[config.mk]
export PLATFORM = asap7
export DESIGN_NAME = cfs_rx_ctrl
export DESIGN_NICKNAME = d
export VERILOG_FILES = /design/src/rtl/cfs_rx_ctrl.sv
export SDC_FILE = /design/constraint.sdc
export NUM_CORES = 1
export LEC_CHECK = 0
export BUFFER_PORTS_ARGS = -buffer_cell BUFx2_ASAP7_75t_R
export CORE_ASPECT_RATIO = 1.5
export CORE_MARGIN = 1.5
export CORE_UTILIZATION = 52
export CORNER = TC
export DETAILED_ROUTE_END_ITERATION = 6
export MAX_ROUTING_LAYER = M5
export PLACE_DENSITY = 0.79
export SLEW_MARGIN = 10
export SYNTH_ARGS = -nofsm -noshare
export SYNTH_HDL_FRONTEND = slang
export SYNTH_SLANG_ARGS = --single-unit
[constraint.sdc]
# times in ps, capacitances in fF
create_clock -name clk -period 270 [get_ports clk]
set_input_delay 54 -clock clk [delete_from_list [all_inputs] [get_ports clk]]
set_output_delay 54 -clock clk [all_outputs]
set_load 1 [all_outputs]
[src/rtl/cfs_rx_ctrl.sv]
// Receive-side controller in front of the aligner RX FIFO: checks each MD RX
// offset/size pair, pushes legal transfers as {size, offset, data}, and answers illegal ones with an error.
module cfs_rx_ctrl #(
  parameter  int ALGN_DATA_WIDTH = 32,
  localparam int BYTES           = ALGN_DATA_WIDTH / 8,
  localparam int OFFSET_WIDTH    = (ALGN_DATA_WIDTH == 8) ? 1 : $clog2(BYTES),
  localparam int SIZE_WIDTH      = $clog2(BYTES) + 1,
  localparam int PUSH_WIDTH      = ALGN_DATA_WIDTH + OFFSET_WIDTH + SIZE_WIDTH
) (
  input  logic                       clk,
  input  logic                       reset_n,
  input  logic                       md_rx_valid,
  input  logic [ALGN_DATA_WIDTH-1:0] md_rx_data,
  input  logic [OFFSET_WIDTH-1:0]    md_rx_offset,
  input  logic [SIZE_WIDTH-1:0]      md_rx_size,
  output logic                       md_rx_ready,
  output logic                       md_rx_err,
  output logic                       push_valid,
  output logic [PUSH_WIDTH-1:0]      push_data,
  input  logic                       push_ready,
  input  logic                       drop_cnt_clr,
  output logic [7:0]                 drop_cnt,
  output logic                       drop_max
);

  typedef enum logic [1:0] {
    IDLE,
    PUSH,
    RESP
  } state_e;

  // One extra bit so offset + size and BYTES + offset cannot wrap.
  localparam int CHK_WIDTH = SIZE_WIDTH + 1;

  state_e                  state_q, state_d;
  logic                    push_valid_q, push_valid_d;
  logic [PUSH_WIDTH-1:0]   push_data_q, push_data_d;
  logic                    ready_q, ready_d;
  logic                    err_q, err_d;
  logic [7:0]              drop_cnt_q, drop_cnt_d;
  logic                    drop_max_q, drop_max_d;

  logic [CHK_WIDTH-1:0]    off_ext, size_ext, bytes_ext, span, mod_base, divisor;
  logic                    is_legal;
  logic                    drop_inc;

  // NOTE: combinational blocks use blocking '=' and assign every output a
  // default first, so no path leaves a signal unassigned and no latch is inferred.
  always_comb begin
    off_ext   = CHK_WIDTH'(md_rx_offset);
    size_ext  = CHK_WIDTH'(md_rx_size);
    bytes_ext = CHK_WIDTH'(BYTES);
    span      = off_ext + size_ext;
    mod_base  = bytes_ext + off_ext;
    divisor   = (size_ext == '0) ? CHK_WIDTH'(1) : size_ext;
    is_legal  = (size_ext != '0) && (span <= bytes_ext) && ((mod_base % divisor) == '0);
  end

  assign drop_inc = (state_q == IDLE) && md_rx_valid && !is_legal;

  always_comb begin
    state_d      = state_q;
    push_valid_d = push_valid_q;
    push_data_d  = push_data_q;
    ready_d      = 1'b0;
    err_d        = 1'b0;

    unique case (state_q)
      IDLE: begin
        if (md_rx_valid) begin
          if (is_legal) begin
            push_data_d  = {md_rx_size, md_rx_offset, md_rx_data};
            push_valid_d = 1'b1;
            state_d      = PUSH;
          end else begin
            // Response is registered here so it appears in the very next cycle.
            ready_d = 1'b1;
            err_d   = 1'b1;
            state_d = RESP;
          end
        end
      end
      PUSH: begin
        if (push_valid_q && push_ready) begin
          push_valid_d = 1'b0;
          ready_d      = 1'b1;
          err_d        = 1'b0;
          state_d      = RESP;
        end
      end
      RESP: begin
        state_d = IDLE;
      end
      default: state_d = IDLE;
    endcase
  end

  always_comb begin
    drop_cnt_d = drop_cnt_q;
    drop_max_d = 1'b0;
    if (drop_cnt_clr) begin
      drop_cnt_d = drop_inc ? 8'd1 : 8'd0;
    end else if (drop_inc && (drop_cnt_q != 8'hFF)) begin
      drop_cnt_d = drop_cnt_q + 8'd1;
      drop_max_d = (drop_cnt_q == 8'hFE);
    end
  end

  // NOTE: sequential state uses non-blocking '<='; push_data is a plain
  // register (not a memory), so it is reset along with every other output.
  always_ff @(posedge clk or negedge reset_n) begin
    if (!reset_n) begin
      state_q      <= IDLE;
      push_valid_q <= 1'b0;
      push_data_q  <= '0;
      ready_q      <= 1'b0;
      err_q        <= 1'b0;
      drop_cnt_q   <= 8'd0;
      drop_max_q   <= 1'b0;
    end else begin
      state_q      <= state_d;
      push_valid_q <= push_valid_d;
      push_data_q  <= push_data_d;
      ready_q      <= ready_d;
      err_q        <= err_d;
      drop_cnt_q   <= drop_cnt_d;
      drop_max_q   <= drop_max_d;
    end
  end

  assign md_rx_ready = ready_q;
  assign md_rx_err   = err_q;
  assign push_valid  = push_valid_q;
  assign push_data   = push_data_q;
  assign drop_cnt    = drop_cnt_q;
  assign drop_max    = drop_max_q;

endmodule

-- Word-level counts from Yosys, hierarchy flattened
Index checks and enable logic that the tools add are counted.
- add/sub/neg operators: 3
- div/mod/pow operators: 1
- magnitude comparators: 1
- eq/ne operators: 6
- mux-type cells: 19
- reductions and logical operators: 16
- operators with widths (cell ; count):
    $mux W8 ; 2
    $mux W1 ; 10
    $add A8 B1 Y8 const B ; 1
    $eq A8 B8 Y1 const B ; 1
    $ne A8 B8 Y1 const B ; 1
    $logic_and A1 B1 Y1 ; 6
    $mux W2 ; 3
    $ne A2 B2 Y1 const B ; 3
    $add A2 B3 Y4 ; 1
    $add A3 B2 Y4 const A ; 1
    $le A4 B3 Y1 const B ; 1
    $logic_not A4 Y1 ; 1
    $mod A4 B4 Y4 ; 1
    $pmux W1 S2 ; 2
    $pmux W2 S2 ; 1
    $reduce_and A4 Y1 ; 1
    $reduce_bool A2 Y1 ; 2
    $logic_not A3 Y1 ; 1
    $mux W3 ; 1
    $reduce_and A3 Y1 ; 1
    $reduce_bool A3 Y1 ; 1
    $eq A2 B1 Y1 const B ; 1
    $logic_not A2 Y1 ; 1
    $reduce_and A2 Y1 ; 1
    $logic_not A1 Y1 ; 1
- register bits after elaboration: 51
- bits of input ports: 42
- output and inout port bits: 49
- word-level logic and storage cells: 53

-- Longest topological paths before layout
Gate-level depths: netlist of run 1.
- depth in word-level cells: 10
- mapped depth: 6
- depth with buffers taken out: 5

-- Least setup slack after synthesis of run 1
Ideal clock, no wire load.
- path type: reg-to-reg
- start: reg drop_cnt_q[0], in the netlist drop_cnt[0]
- end: reg drop_cnt_q[6], in the netlist drop_cnt[6]
- setup time: 25.8 ps
- data arrival time: 218.5 ps
- path slack: 25.7 ps
- cell stages (with the launch flop): 6
- path buffers: 1
- cell sequence: DFFASRHQNx1 -> BUFx6f -> OR4x1 -> OR5x1 -> OR3x1 -> AOI21x1
- longest elaborated chain between the ends: 3
- elaborated cells between the ends (all ways): 6
- ends and longest elaborated chain (item ; line ; RTL):
    from (decl) ; 40 ; logic [7:0] drop_cnt_q, drop_cnt_d;
    from (signal assigned) ; 126 ; drop_cnt_q <= drop_cnt_d;
    $add A8 B1 Y8 / $ne A8 B8 Y1 (equally long branches) ; 104, 103 ;
    $mux W8 / $logic_and A1 B1 Y1 (equally long branches) ; 103 ; end else if (drop_inc && (drop_cnt_q != 8'hFF)) begin
    $mux W8 / $reduce_bool A2 Y1 (equally long branches) ; -- ;
Parallel ways exist; a longest one is shown, timed or not. The select of a mux whose other input is x is not followed.
A chain may end at the register's enable or synchronous reset.

-- Worst setup path in the final report of run 1
- start: reg state_q[1]
- end: reg push_data_q[26], in the netlist push_data[26]
- longest elaborated chain between the ends: 2
- ends and longest elaborated chain (item ; line ; RTL):
    from (decl) ; 35 ; state_e state_q, state_d;
    from (signal assigned) ; 121 ; state_q <= state_d;
    $logic_not A2 Y1 ; 68 ; unique case (state_q)
    $reduce_and A3 Y1 (no line) ; -- ;
    to (signal assigned) ; 123 ; push_data_q <= push_data_d;
    to (decl) ; 37 ; logic [PUSH_WIDTH-1:0] push_data_q, push_data_d;
No other way between the ends.

==> results.json, run 1 <==
{
  "status": "finished, final reports clean",
  "post-route-drc-count": 0,
  "final_core_util_pct": 70.8,
  "finalSetupViolCount": 0,
  "crit_required_ps": 315,
  "cts_tree": "done",
  "grt_util_all_layers_pct": 10.1,
  "std_cell_rows": 37,
  "r2r_start": "state_q[1]$_DFFE_PN0P_",
  "power.internal_uw": 499,
  "nNetsFinal": 437,
  "area_delta_synth_final_pct": 32.5,
  "ys_seq_area_share_pct": 53.6,
  "syn_avg_cell_area_um2": 0.147,
  "critPathArrivalTime_ps": 296,
  "final_common_cell": "BUFx2",
  "initial_core_util_pct": 53.4,
  "maxCapViolCount": 0,
  "period_needed_ps": 252,
  "crit_path_start": "state_q[1]$_DFFE_PN0P_",
  "clkPwrFrac_pct": 14.9,
  "vias_per_cell": 5.87,
  "fill_cells": 376,
  "via_count": 2760,
  "regToRegSetupSlack_ps": 18,
  "hold_viol_final": 0,
  "period_share_pct": 93.2,
  "max_slew_margin_pct": 50.4,
  "cp-end-kind": "register",
  "tightest_slew_ps": 159,
  "rr_endpoint": "push_data[26]$_DFFE_PN0P_",
  "cts_made_buffers": 5,
  "swShare_pct": 32.6,
  "crit_type": "reg2reg",
  "power.switching_uw": 241,
  "synth_cells": 245,
  "reg2regPathDepth": 4,
  "die_h_um": 13.2,
  "grt-ovfl-total": 0,
  "fmax_mhz": 3980,
  "ant_nets": 0,
  "netlist_area_um2": 36.0,
  "layout_common_cells": "96 x BUFx2, 55 x INVx1, 51 x DFFASRHQNx1, 51 x TIEHIx1, 33 x AND3x1",
  "pwr-share-comb_pct": 41.3,
  "place_worst_setup_slack_ps": -0.0779,
  "place_area_um2": 47.0,
  "dp.final_hpwl_um": 633,
  "rsz0062_at_grt": "no",
  "post-cts-setup-buffer-count": 0,
  "yosys.cell_types.count": 31,
  "clk_latency_ps": 58,
  "drt_pass1_iterations": 3,
  "cts_htree_levels": 2,
  "worstPathMaxFanout": 17,
  "leakage_uw": 0.0327,
  "critPathCapture": "push_data[26]$_DFFE_PN0P_",
  "crit_path_start_kind": "register",
  "cts.sinks": 51,
  "die_x_um": 9.80,
  "grt_pass1_vias": 2717,
  "peakVddDrop_v": 0.00383,
  "n_antenna_cell": 0,
  "finalPower_uw": 740,
  "place.port_buffers": 90,
  "grt_max_degree": 52,
  "cts_max_path_buffers": 2,
  "grt_pass1_wl_um": 1280,
  "finalClockSkew_ps": 5.93,
  "io_pins": 91,
  "synth.yosys.warnings": 1,
  "core_um2": 67.4,
  "drt_wl_total_um": 810,
  "layout_setup_ws_ps": 18.5,
  "cts_resized": 0,
  "hp-class": "in2reg",
  "wire_per_inst_um": 1.72,
  "drv_slew": 0,
  "fin_area_um2": 47.8,
  "powerDensity_nw_per_um2": 15500,
  "drt_iter0_markers": 60,
  "pwr-share-seq_pct": 43.7,
  "routabilityCongestion": 0.573,
  "drive_above_1_share_pct": 41.7,
  "fp.dieArea_um2": 129,
  "ctsHoldBuffers": 0,
  "ys_ff_latch": 51,
  "tns_ps": 0,
  "cts-root-buf": "BUFx2",
  "path_clk_slew_ps": 47
}
registers in the layout, summed over array words and instances, names as in the netlist:
signal       count
md_rx_ready      1
state_q          2
push_valid       1
drop_max         1
push_data       37
drop_cnt         8
md_rx_err        1
worst min path at each step:
stage                                         start                         to  slack [ps]  depth (start not counted)
final                                md_rx_data[17]  push_data[17]$_DFFE_PN0P_           9                          2
after global routing                 md_rx_data[17]  push_data[17]$_DFFE_PN0P_           2                          2
after CTS                            md_rx_data[17]  push_data[17]$_DFFE_PN0P_           7                          2
after detailed placement  push_data[32]$_DFFE_PN0P_  push_data[32]$_DFFE_PN0P_          71                          2
after global placement    push_data[34]$_DFFE_PN0P_  push_data[34]$_DFFE_PN0P_          70                          2
after floorplan                             reset_n    drop_cnt[0]$_DFFE_PN0P_          33                          0
power by group through the flow:
stage          clock, uW  sequential (uW)  combinational (uW)
5_1_grt              120              328                 324
3_3_place_gp           0              332                 306
3_5_place_dp           0              332                 307
2_1_floorplan          0              329                 190
6_report             111              324                 306
4_1_cts              112              324                 310
per-layer routing:
layer,GRT usage [%],wire length (um),vias up
M3,15.7,403,202
M1,-,-,1045
M2,15.1,266,1446
M6,-,0,0
M4,2.23,66,67
M5,4.85,73,0
M7,-,0,-
per-stage QoR:
stage | cells | hold slack, ps
6_report | 470 | 9.30
2_1_floorplan | 295 | 32.8
4_1_cts | 470 | 7.17
5_1_grt | 470 | 2.25
3_3_place_gp | 462 | 70.0
3_5_place_dp | 462 | 70.7
cell families after synthesis:
logic type             share of synthesized area [%]
and+or+nand+nor                                 19.2
buffers and inverters                           10.9
AOI/OAI and AO/OA                               16.2
DFF                                             53.6
other                                          0.121
synthesized netlist by cell type:
cell / n / area share, %
AND3x2: 3 / 0.85
AOI211x1: 2 / 0.97
NAND3x2: 1 / 0.81
OR2x2: 1 / 0.24
AND3x1: 33 / 8.0
DFFASRHQNx1: 51 / 54
OR5x2: 1 / 0.36
AO21x2: 31 / 8.8
OR3x2: 1 / 0.28
AOI21x1: 2 / 0.65
NAND3x1: 1 / 0.44
OR4x2: 1 / 0.32
TIEHIx1: 1 / 0.12
AND4x1: 1 / 0.28
AO21x1: 5 / 1.2
INVx1: 55 / 6.7
OR5x1: 3 / 0.97
BUFx3: 4 / 0.97
NOR3x1: 1 / 0.44
AND2x4: 1 / 0.40
OR4x1: 4 / 1.1
BUFx6f: 6 / 2.4
AND2x2: 1 / 0.24
AO31x2: 2 / 1.3
AO32x1: 3 / 0.97
OR3x1: 6 / 1.5
NOR2x1: 6 / 1.5
NAND2x1: 6 / 1.5
BUFx2: 4 / 0.81
OA21x2: 7 / 2.0
OAI21x1: 1 / 0.32
critical path, cell delays in order, from the launching register on:
cell         delay, ps
DFFASRHQNx1         79
NAND3x1             30
AO31x2              60
BUFx3               41
AO21x2              26
area by class of cell:
type	count	area, um2	area share [%]
Clock inverter	1	0.0875	0.183
Timing Repair Buffer	107	8.16	17.1
Tie cell	51	2.23	4.67
Multi-Input combinational cell	124	12.7	26.7
Sequential cell	51	19.3	40.5
Clock buffer	7	0.642	1.34
Tap cell	74	2.16	4.52
Inverter	55	2.41	5.04
Power figures use the tool's default switching activity.
==> inputs of run 2 (changes only) <==
--- a/config.mk
+++ b/config.mk
@@ -5,6 +5,7 @@
 export SDC_FILE = /design/constraint.sdc
 export NUM_CORES = 1
 export LEC_CHECK = 0
+export ABC_AREA = 1
 export BUFFER_PORTS_ARGS = -buffer_cell BUFx2_ASAP7_75t_R
 export CORE_ASPECT_RATIO = 1.5
 export CORE_MARGIN = 1.5
@@ -12,7 +13,7 @@
 export CORNER = TC
 export DETAILED_ROUTE_END_ITERATION = 6
 export MAX_ROUTING_LAYER = M5
-export PLACE_DENSITY = 0.79
+export PLACE_DENSITY = 0.78
 export SLEW_MARGIN = 10
 export SYNTH_ARGS = -nofsm -noshare
 export SYNTH_HDL_FRONTEND = slang
==> run 2 against run 1 <==
Net effect: count of clock-buffer cells in the layout is 1 higher; critical path depth is 2 higher; core utilization is 1.7 points lower; die area is 3.1% higher; cell count is 3.0% higher; non-clock buffer count is 9 lower; via count is 0.40% higher; sequential power is 6.5% higher.
==> results.json, run 2 <==
{
  "peakVddDrop_v": 0.00510,
  "leakage_uw": 0.0326,
  "grt_max_degree": 30,
  "r2r_start": "state_q[0]$_DFFE_PN0P_",
  "hold_viol_final": 0,
  "core_um2": 70.9,
  "cts_htree_levels": 2,
  "finalClockSkew_ps": 6.72,
  "max_slew_margin_pct": 65.3,
  "cts_max_path_buffers": 2,
  "place_worst_setup_slack_ps": 5.46,
  "die_h_um": 13.4,
  "period_share_pct": 96.6,
  "hp-class": "in2async",
  "layout_common_cells": "97 x BUFx2, 53 x INVx1, 51 x DFFASRHQNx1, 51 x TIEHIx1, 40 x AND3x1",
  "tns_ps": 0,
  "drt_pass1_iterations": 3,
  "dp.final_hpwl_um": 651,
  "finalSetupViolCount": 0,
  "vias_per_cell": 5.73,
  "cp-end-kind": "register",
  "ant_nets": 0,
  "std_cell_rows": 38,
  "pwr-share-seq_pct": 43.2,
  "power.switching_uw": 268,
  "synth.yosys.warnings": 1,
  "grtUsagem4_pct": 2.22,
  "final_common_cell": "BUFx2",
  "rsz0062_at_grt": "no",
  "layout_setup_ws_ps": 9.10,
  "drt_iter0_markers": 32,
  "post-route-drc-count": 0,
  "initial_core_util_pct": 53.0,
  "crit_required_ps": 313,
  "via_count": 2771,
  "crit_type": "reg2reg",
  "async_reset_ff_share_pct": 100,
  "m2_usage_pct": 15.0,
  "grt_pass1_vias": 2705,
  "synth_top_area_share_pct": 51.4,
  "yosys.cell_types.count": 25,
  "rr_endpoint": "push_data[29]$_DFFE_PN0P_",
  "nNetsFinal": 449,
  "synth.area.top_cells": "DFFASRHQNx1 51%, AND3x1 9.3%, AO21x1 6.3%, INVx1 6.2%, NAND2x1 4.0%",
  "tightest_slew_ps": 111,
  "maxCapViolCount": 0,
  "synth_common_cells": "53 x INVx1, 51 x DFFASRHQNx1, 40 x AND3x1, 27 x AO21x1, 17 x NAND2x1",
  "place.port_buffers": 90,
  "reg2regPathDepth": 6,
  "cts-root-buf": "BUFx2",
  "largest_register_ffs": 37,
  "drv_slew": 0,
  "worstPathMaxFanout": 22,
  "grt_pass1_wl_um": 1280,
  "drive_above_1_share_pct": 34.8,
  "regToRegSetupSlack_ps": 9,
  "finalPower_uw": 798,
  "post-synth-top-count-cell": "INVx1",
  "netlist_area_um2": 37.6,
  "grt-ovfl-total": 0,
  "status": "finished, final reports clean",
  "clkPwrFrac_pct": 14.1,
  "fp.dieArea_um2": 133,
  "globalRoute.busiestLayer": "M2",
  "crit_path_start_kind": "register",
  "clk_latency_ps": 57,
  "critPathCapture": "push_data[29]$_DFFE_PN0P_",
  "drt_wl_total_um": 807,
  "cts_made_buffers": 5,
  "crit_path_start": "state_q[0]$_DFFE_PN0P_",
  "swShare_pct": 33.5,
  "grtUsagem3_pct": 14.9,
  "fmax_mhz": 3830,
  "ys_ff_latch": 51,
  "wire_per_inst_um": 1.67,
  "path_clk_slew_ps": 43,
  "ys_seq_area_share_pct": 51.4,
  "grt_util_all_layers_pct": 9.85,
  "cts.sinks": 51,
  "period_needed_ps": 261,
  "area_delta_synth_final_pct": 30.4,
  "io_pins": 91,
  "power.internal_uw": 530,
  "cts_tree": "done",
  "critPathArrivalTime_ps": 304,
  "post-cts-setup-buffer-count": 0,
  "die_x_um": 9.94,
  "pwr-share-comb_pct": 42.7,
  "synth_ff_type": "DFFASRHQNx1",
  "syn_avg_cell_area_um2": 0.142,
  "powerDensity_nw_per_um2": 16300,
  "synth_area_leader_cell": "DFFASRHQNx1",
  "synth_cells": 265,
  "routabilityCongestion": 0.573,
  "n_antenna_cell": 0
}
[run 2: worst min-delay path by stage]
stage                           endpoint  slack, ps  depth (start not counted)
6_report       push_data[31]$_DFFE_PN0P_         16                          2
3_5_place_dp      push_valid$_DFFE_PN0P_         59                          1
4_1_cts        push_data[27]$_DFFE_PN0P_          3                          1
2_1_floorplan    drop_cnt[0]$_DFFE_PN0P_         33                          0
3_3_place_gp      push_valid$_DFFE_PN0P_         57                          1
5_1_grt           state_q[0]$_DFFE_PN0P_         15                          3
[run 2: per-layer routing]
metal | wire, um | vias up
M1 | - | 1065
M2 | 268 | 1468
M3 | 398 | 169
M4 | 56 | 69
M5 | 82 | 0
M6 | 0 | 0
M7 | 0 | -
[run 2: area by class of cell]
type / count / area, um2
Clock buffer: 8 / 0.787
Fill cell: 401 / 21.9
Inverter: 56 / 2.54
Multi-Input combinational cell: 144 / 14.4
Sequential cell: 51 / 19.3
Tap cell: 76 / 2.22
Tie cell: 51 / 2.23
Timing Repair Buffer: 98 / 7.48
[run 2: power groups by stage]
stage / combinational, uW / clock, uW / sequential [uW]
6_report: 341 / 113 / 345
5_1_grt: 362 / 122 / 349
4_1_cts: 345 / 114 / 345
3_5_place_dp: 344 / 0 / 353
3_3_place_gp: 339 / 0 / 351
2_1_floorplan: 213 / 0 / 349
[run 2: cells by family (layout without fill, tap and decap cells)]
group	Yosys count	in the layout	share of synthesized area (%)
and+or+nand+nor	80	80	20.9
buffers and inverters	69	162	10.1
AOI/OAI and AO/OA	61	61	16.1
DFF	51	51	51.4
xor gates and xnor gates	3	3	1.28
other	1	51	0.116
[run 2: per-stage QoR]
step / instance area (um2) / hold slack [ps] / std cells / utilization, %
3_3_place_gp: 48.1 / 57.0 / 475 / 67.8
4_1_cts: 48.8 / 3.18 / 483 / 68.9
2_1_floorplan: 39.8 / 32.8 / 315 / -
6_report: 49.0 / 15.9 / 484 / 69.1
3_5_place_dp: 48.1 / 58.7 / 475 / 67.8
5_1_grt: 49.0 / 14.6 / 484 / 69.1
[run 2: what timing repair did]
item | 4_1_cts | 5_1_grt
resized for setup | 0 | 4
hold buffers | 0 | 1
endpoints found under the hold margin | 0 | 1
endpoints found under the setup margin | 0 | 37
[run 2: worst max-delay path: stages (launching register included)]
cell         delay (ps)
DFFASRHQNx1          70
AND2x2               33
NAND2x2              26
INVx5                24
NAND2x1              26
BUFx4f               35
AO21x2               29
==> inputs of run 3 (changes only) <==
--- a/config.mk
+++ b/config.mk
@@ -7,8 +7,7 @@
 export LEC_CHECK = 0
 export ABC_AREA = 1
 export BUFFER_PORTS_ARGS = -buffer_cell BUFx2_ASAP7_75t_R
-export CORE_ASPECT_RATIO = 1.5
-export CORE_MARGIN = 1.5
+export CORE_MARGIN = 1
 export CORE_UTILIZATION = 52
 export CORNER = TC
 export DETAILED_ROUTE_END_ITERATION = 6
==> run 3 against run 2 <==
Net effect: power fell by 4.1%; global-route usage rose by 0.87 points; cell count decreased by 3.3%; hold slack got worse by 12 ps; register-to-register slack gained 2 ps; via count is 1.4% lower; combinational power fell by 1%; highest routed layer unchanged; die area fell by 17%; clock power down 24%.
==> results.json, run 3 (same netlist as run 2, synthesis figures left out) <==
{
  "fp.dieArea_um2": 110,
  "pwr-share-comb_pct": 44.0,
  "pwr-share-seq_pct": 44.9,
  "reg2regPathDepth": 6,
  "wire_per_inst_um": 1.54,
  "cp-end-kind": "register",
  "nNetsFinal": 449,
  "grt_pass1_wl_um": 1180,
  "hp-class": "in2async",
  "clk_latency_ps": 56,
  "r2r_start": "state_q[0]$_DFFE_PN0P_",
  "crit_path_start": "state_q[0]$_DFFE_PN0P_",
  "maxCapViolCount": 0,
  "cts.sinks": 51,
  "place.port_buffers": 90,
  "hold_viol_final": 0,
  "die_x_um": 10.5,
  "largest_register_ffs": 37,
  "post-route-drc-count": 0,
  "drt_pass1_iterations": 3,
  "period_share_pct": 95.9,
  "final_common_cell": "BUFx2",
  "cts-root-buf": "BUFx2",
  "vias_per_cell": 5.84,
  "critPathArrivalTime_ps": 300,
  "die_h_um": 10.5,
  "clkPwrFrac_pct": 11.1,
  "finalClockSkew_ps": 5.79,
  "layout_common_cells": "96 x BUFx2, 53 x INVx1, 51 x DFFASRHQNx1, 51 x TIEHIx1, 40 x AND3x1",
  "area_delta_synth_final_pct": 28.2,
  "grt_util_all_layers_pct": 10.7,
  "finalSetupViolCount": 0,
  "via_count": 2731,
  "status": "finished, final reports clean",
  "swShare_pct": 34.0,
  "final_core_util_pct": 68.3,
  "cts_htree_levels": 2,
  "leakage_uw": 0.0320,
  "layout_setup_ws_ps": 11.1,
  "drv_slew": 0,
  "regToRegSetupSlack_ps": 11,
  "path_clk_slew_ps": 41,
  "grt_pass1_vias": 2712,
  "cts_made_buffers": 5,
  "grt_max_degree": 37,
  "period_needed_ps": 259,
  "power.internal_uw": 506,
  "fmax_mhz": 3860,
  "std_cell_rows": 31,
  "whs_ps": 3.72,
  "crit_path_start_kind": "register",
  "dp.final_hpwl_um": 568,
  "cts_tree": "done",
  "n_antenna_cell": 0,
  "crit_type": "reg2reg",
  "routabilityCongestion": 0.551,
  "powerDensity_nw_per_um2": 15900,
  "crit_required_ps": 311,
  "power.switching_uw": 260,
  "io_pins": 91,
  "rr_endpoint": "push_data[4]$_DFFE_PN0P_",
  "tns_ps": 0,
  "place_worst_setup_slack_ps": 12.1,
  "max_slew_margin_pct": 68.1,
  "cts_max_path_buffers": 2,
  "rsz0062_at_grt": "no",
  "critPathCapture": "push_data[4]$_DFFE_PN0P_",
  "drive_above_1_share_pct": 34.5,
  "drt_iter0_markers": 32,
  "grt-ovfl-total": 0,
  "worstPathMaxFanout": 19,
  "initial_core_util_pct": 53.3,
  "core_um2": 70.5,
  "drt_wl_total_um": 719,
  "post-cts-setup-buffer-count": 0,
  "ant_nets": 0,
  "peakVddDrop_v": 0.00370,
  "tightest_slew_ps": 102,
  "cts_resized": 0,
  "ctsHoldBuffers": 0
}
==> run 3: how the worst min path moves through the flow <==
| stage | slack, ps | to | cells after the start | startpoint |
|---|---|---|---|---|
| floorplan | 33 | drop_cnt[0]$_DFFE_PN0P_ | 0 | reset_n |
| global placement | 57 | push_valid$_DFFE_PN0P_ | 1 | push_valid$_DFFE_PN0P_ |
| detailed placement | 57 | push_valid$_DFFE_PN0P_ | 1 | push_valid$_DFFE_PN0P_ |
| CTS | 4 | push_data[21]$_DFFE_PN0P_ | 1 | reset_n |
| global route | 4 | push_data[24]$_DFFE_PN0P_ | 1 | reset_n |
| finish | 4 | push_data[23]$_DFFE_PN0P_ | 1 | reset_n |
==> run 3: critical path: stages (launching register included) <==
cell	delay (ps)
DFFASRHQNx1	70
AND2x2	32
NAND2x2	24
INVx4	25
NAND2x1	26
BUFx3	34
AO21x2	27
==> run 3: per-layer routing <==
| metal | wire (um) | part of all wire, % | track usage (%) | vias to the layer above |
|---|---|---|---|---|
| M1 | - | - | - | 1063 |
| M2 | 262 | 36 | 17.8 | 1432 |
| M3 | 334 | 46 | 16.1 | 188 |
| M4 | 77 | 11 | 3.05 | 48 |
| M5 | 43 | 6.0 | 3.56 | 0 |
| M6 | 0 | 0 | - | 0 |
| M7 | 0 | 0 | - | - |
==> run 3: layout make-up <==
class | instances | area, um2
Fill cell | 413 | 22.3
Multi-Input combinational cell | 144 | 14.4
Clock buffer | 6 | 0.437
Inverter | 56 | 2.52
Tap cell | 62 | 1.81
Sequential cell | 51 | 19.3
Tie cell | 51 | 2.23
Timing Repair Buffer | 98 | 7.44
==> run 3: metrics by stage <==
step | power, uW | cell area, um2 | cells
2_1_floorplan | 562 | 39.8 | 315
3_3_place_gp | 687 | 47.7 | 462
3_5_place_dp | 690 | 47.7 | 462
4_1_cts | 771 | 48.2 | 468
5_1_grt | 797 | 48.2 | 468
6_report | 766 | 48.2 | 468
==> run 3: power groups by stage <==
stage          registers [uW]  clock network [uW]  logic (uW)
2_1_floorplan             349                   0         213
5_1_grt                   348                92.6         356
3_5_place_dp              352                   0         338
3_3_place_gp              351                   0         336
4_1_cts                   344                86.2         340
6_report                  344                85.4         337
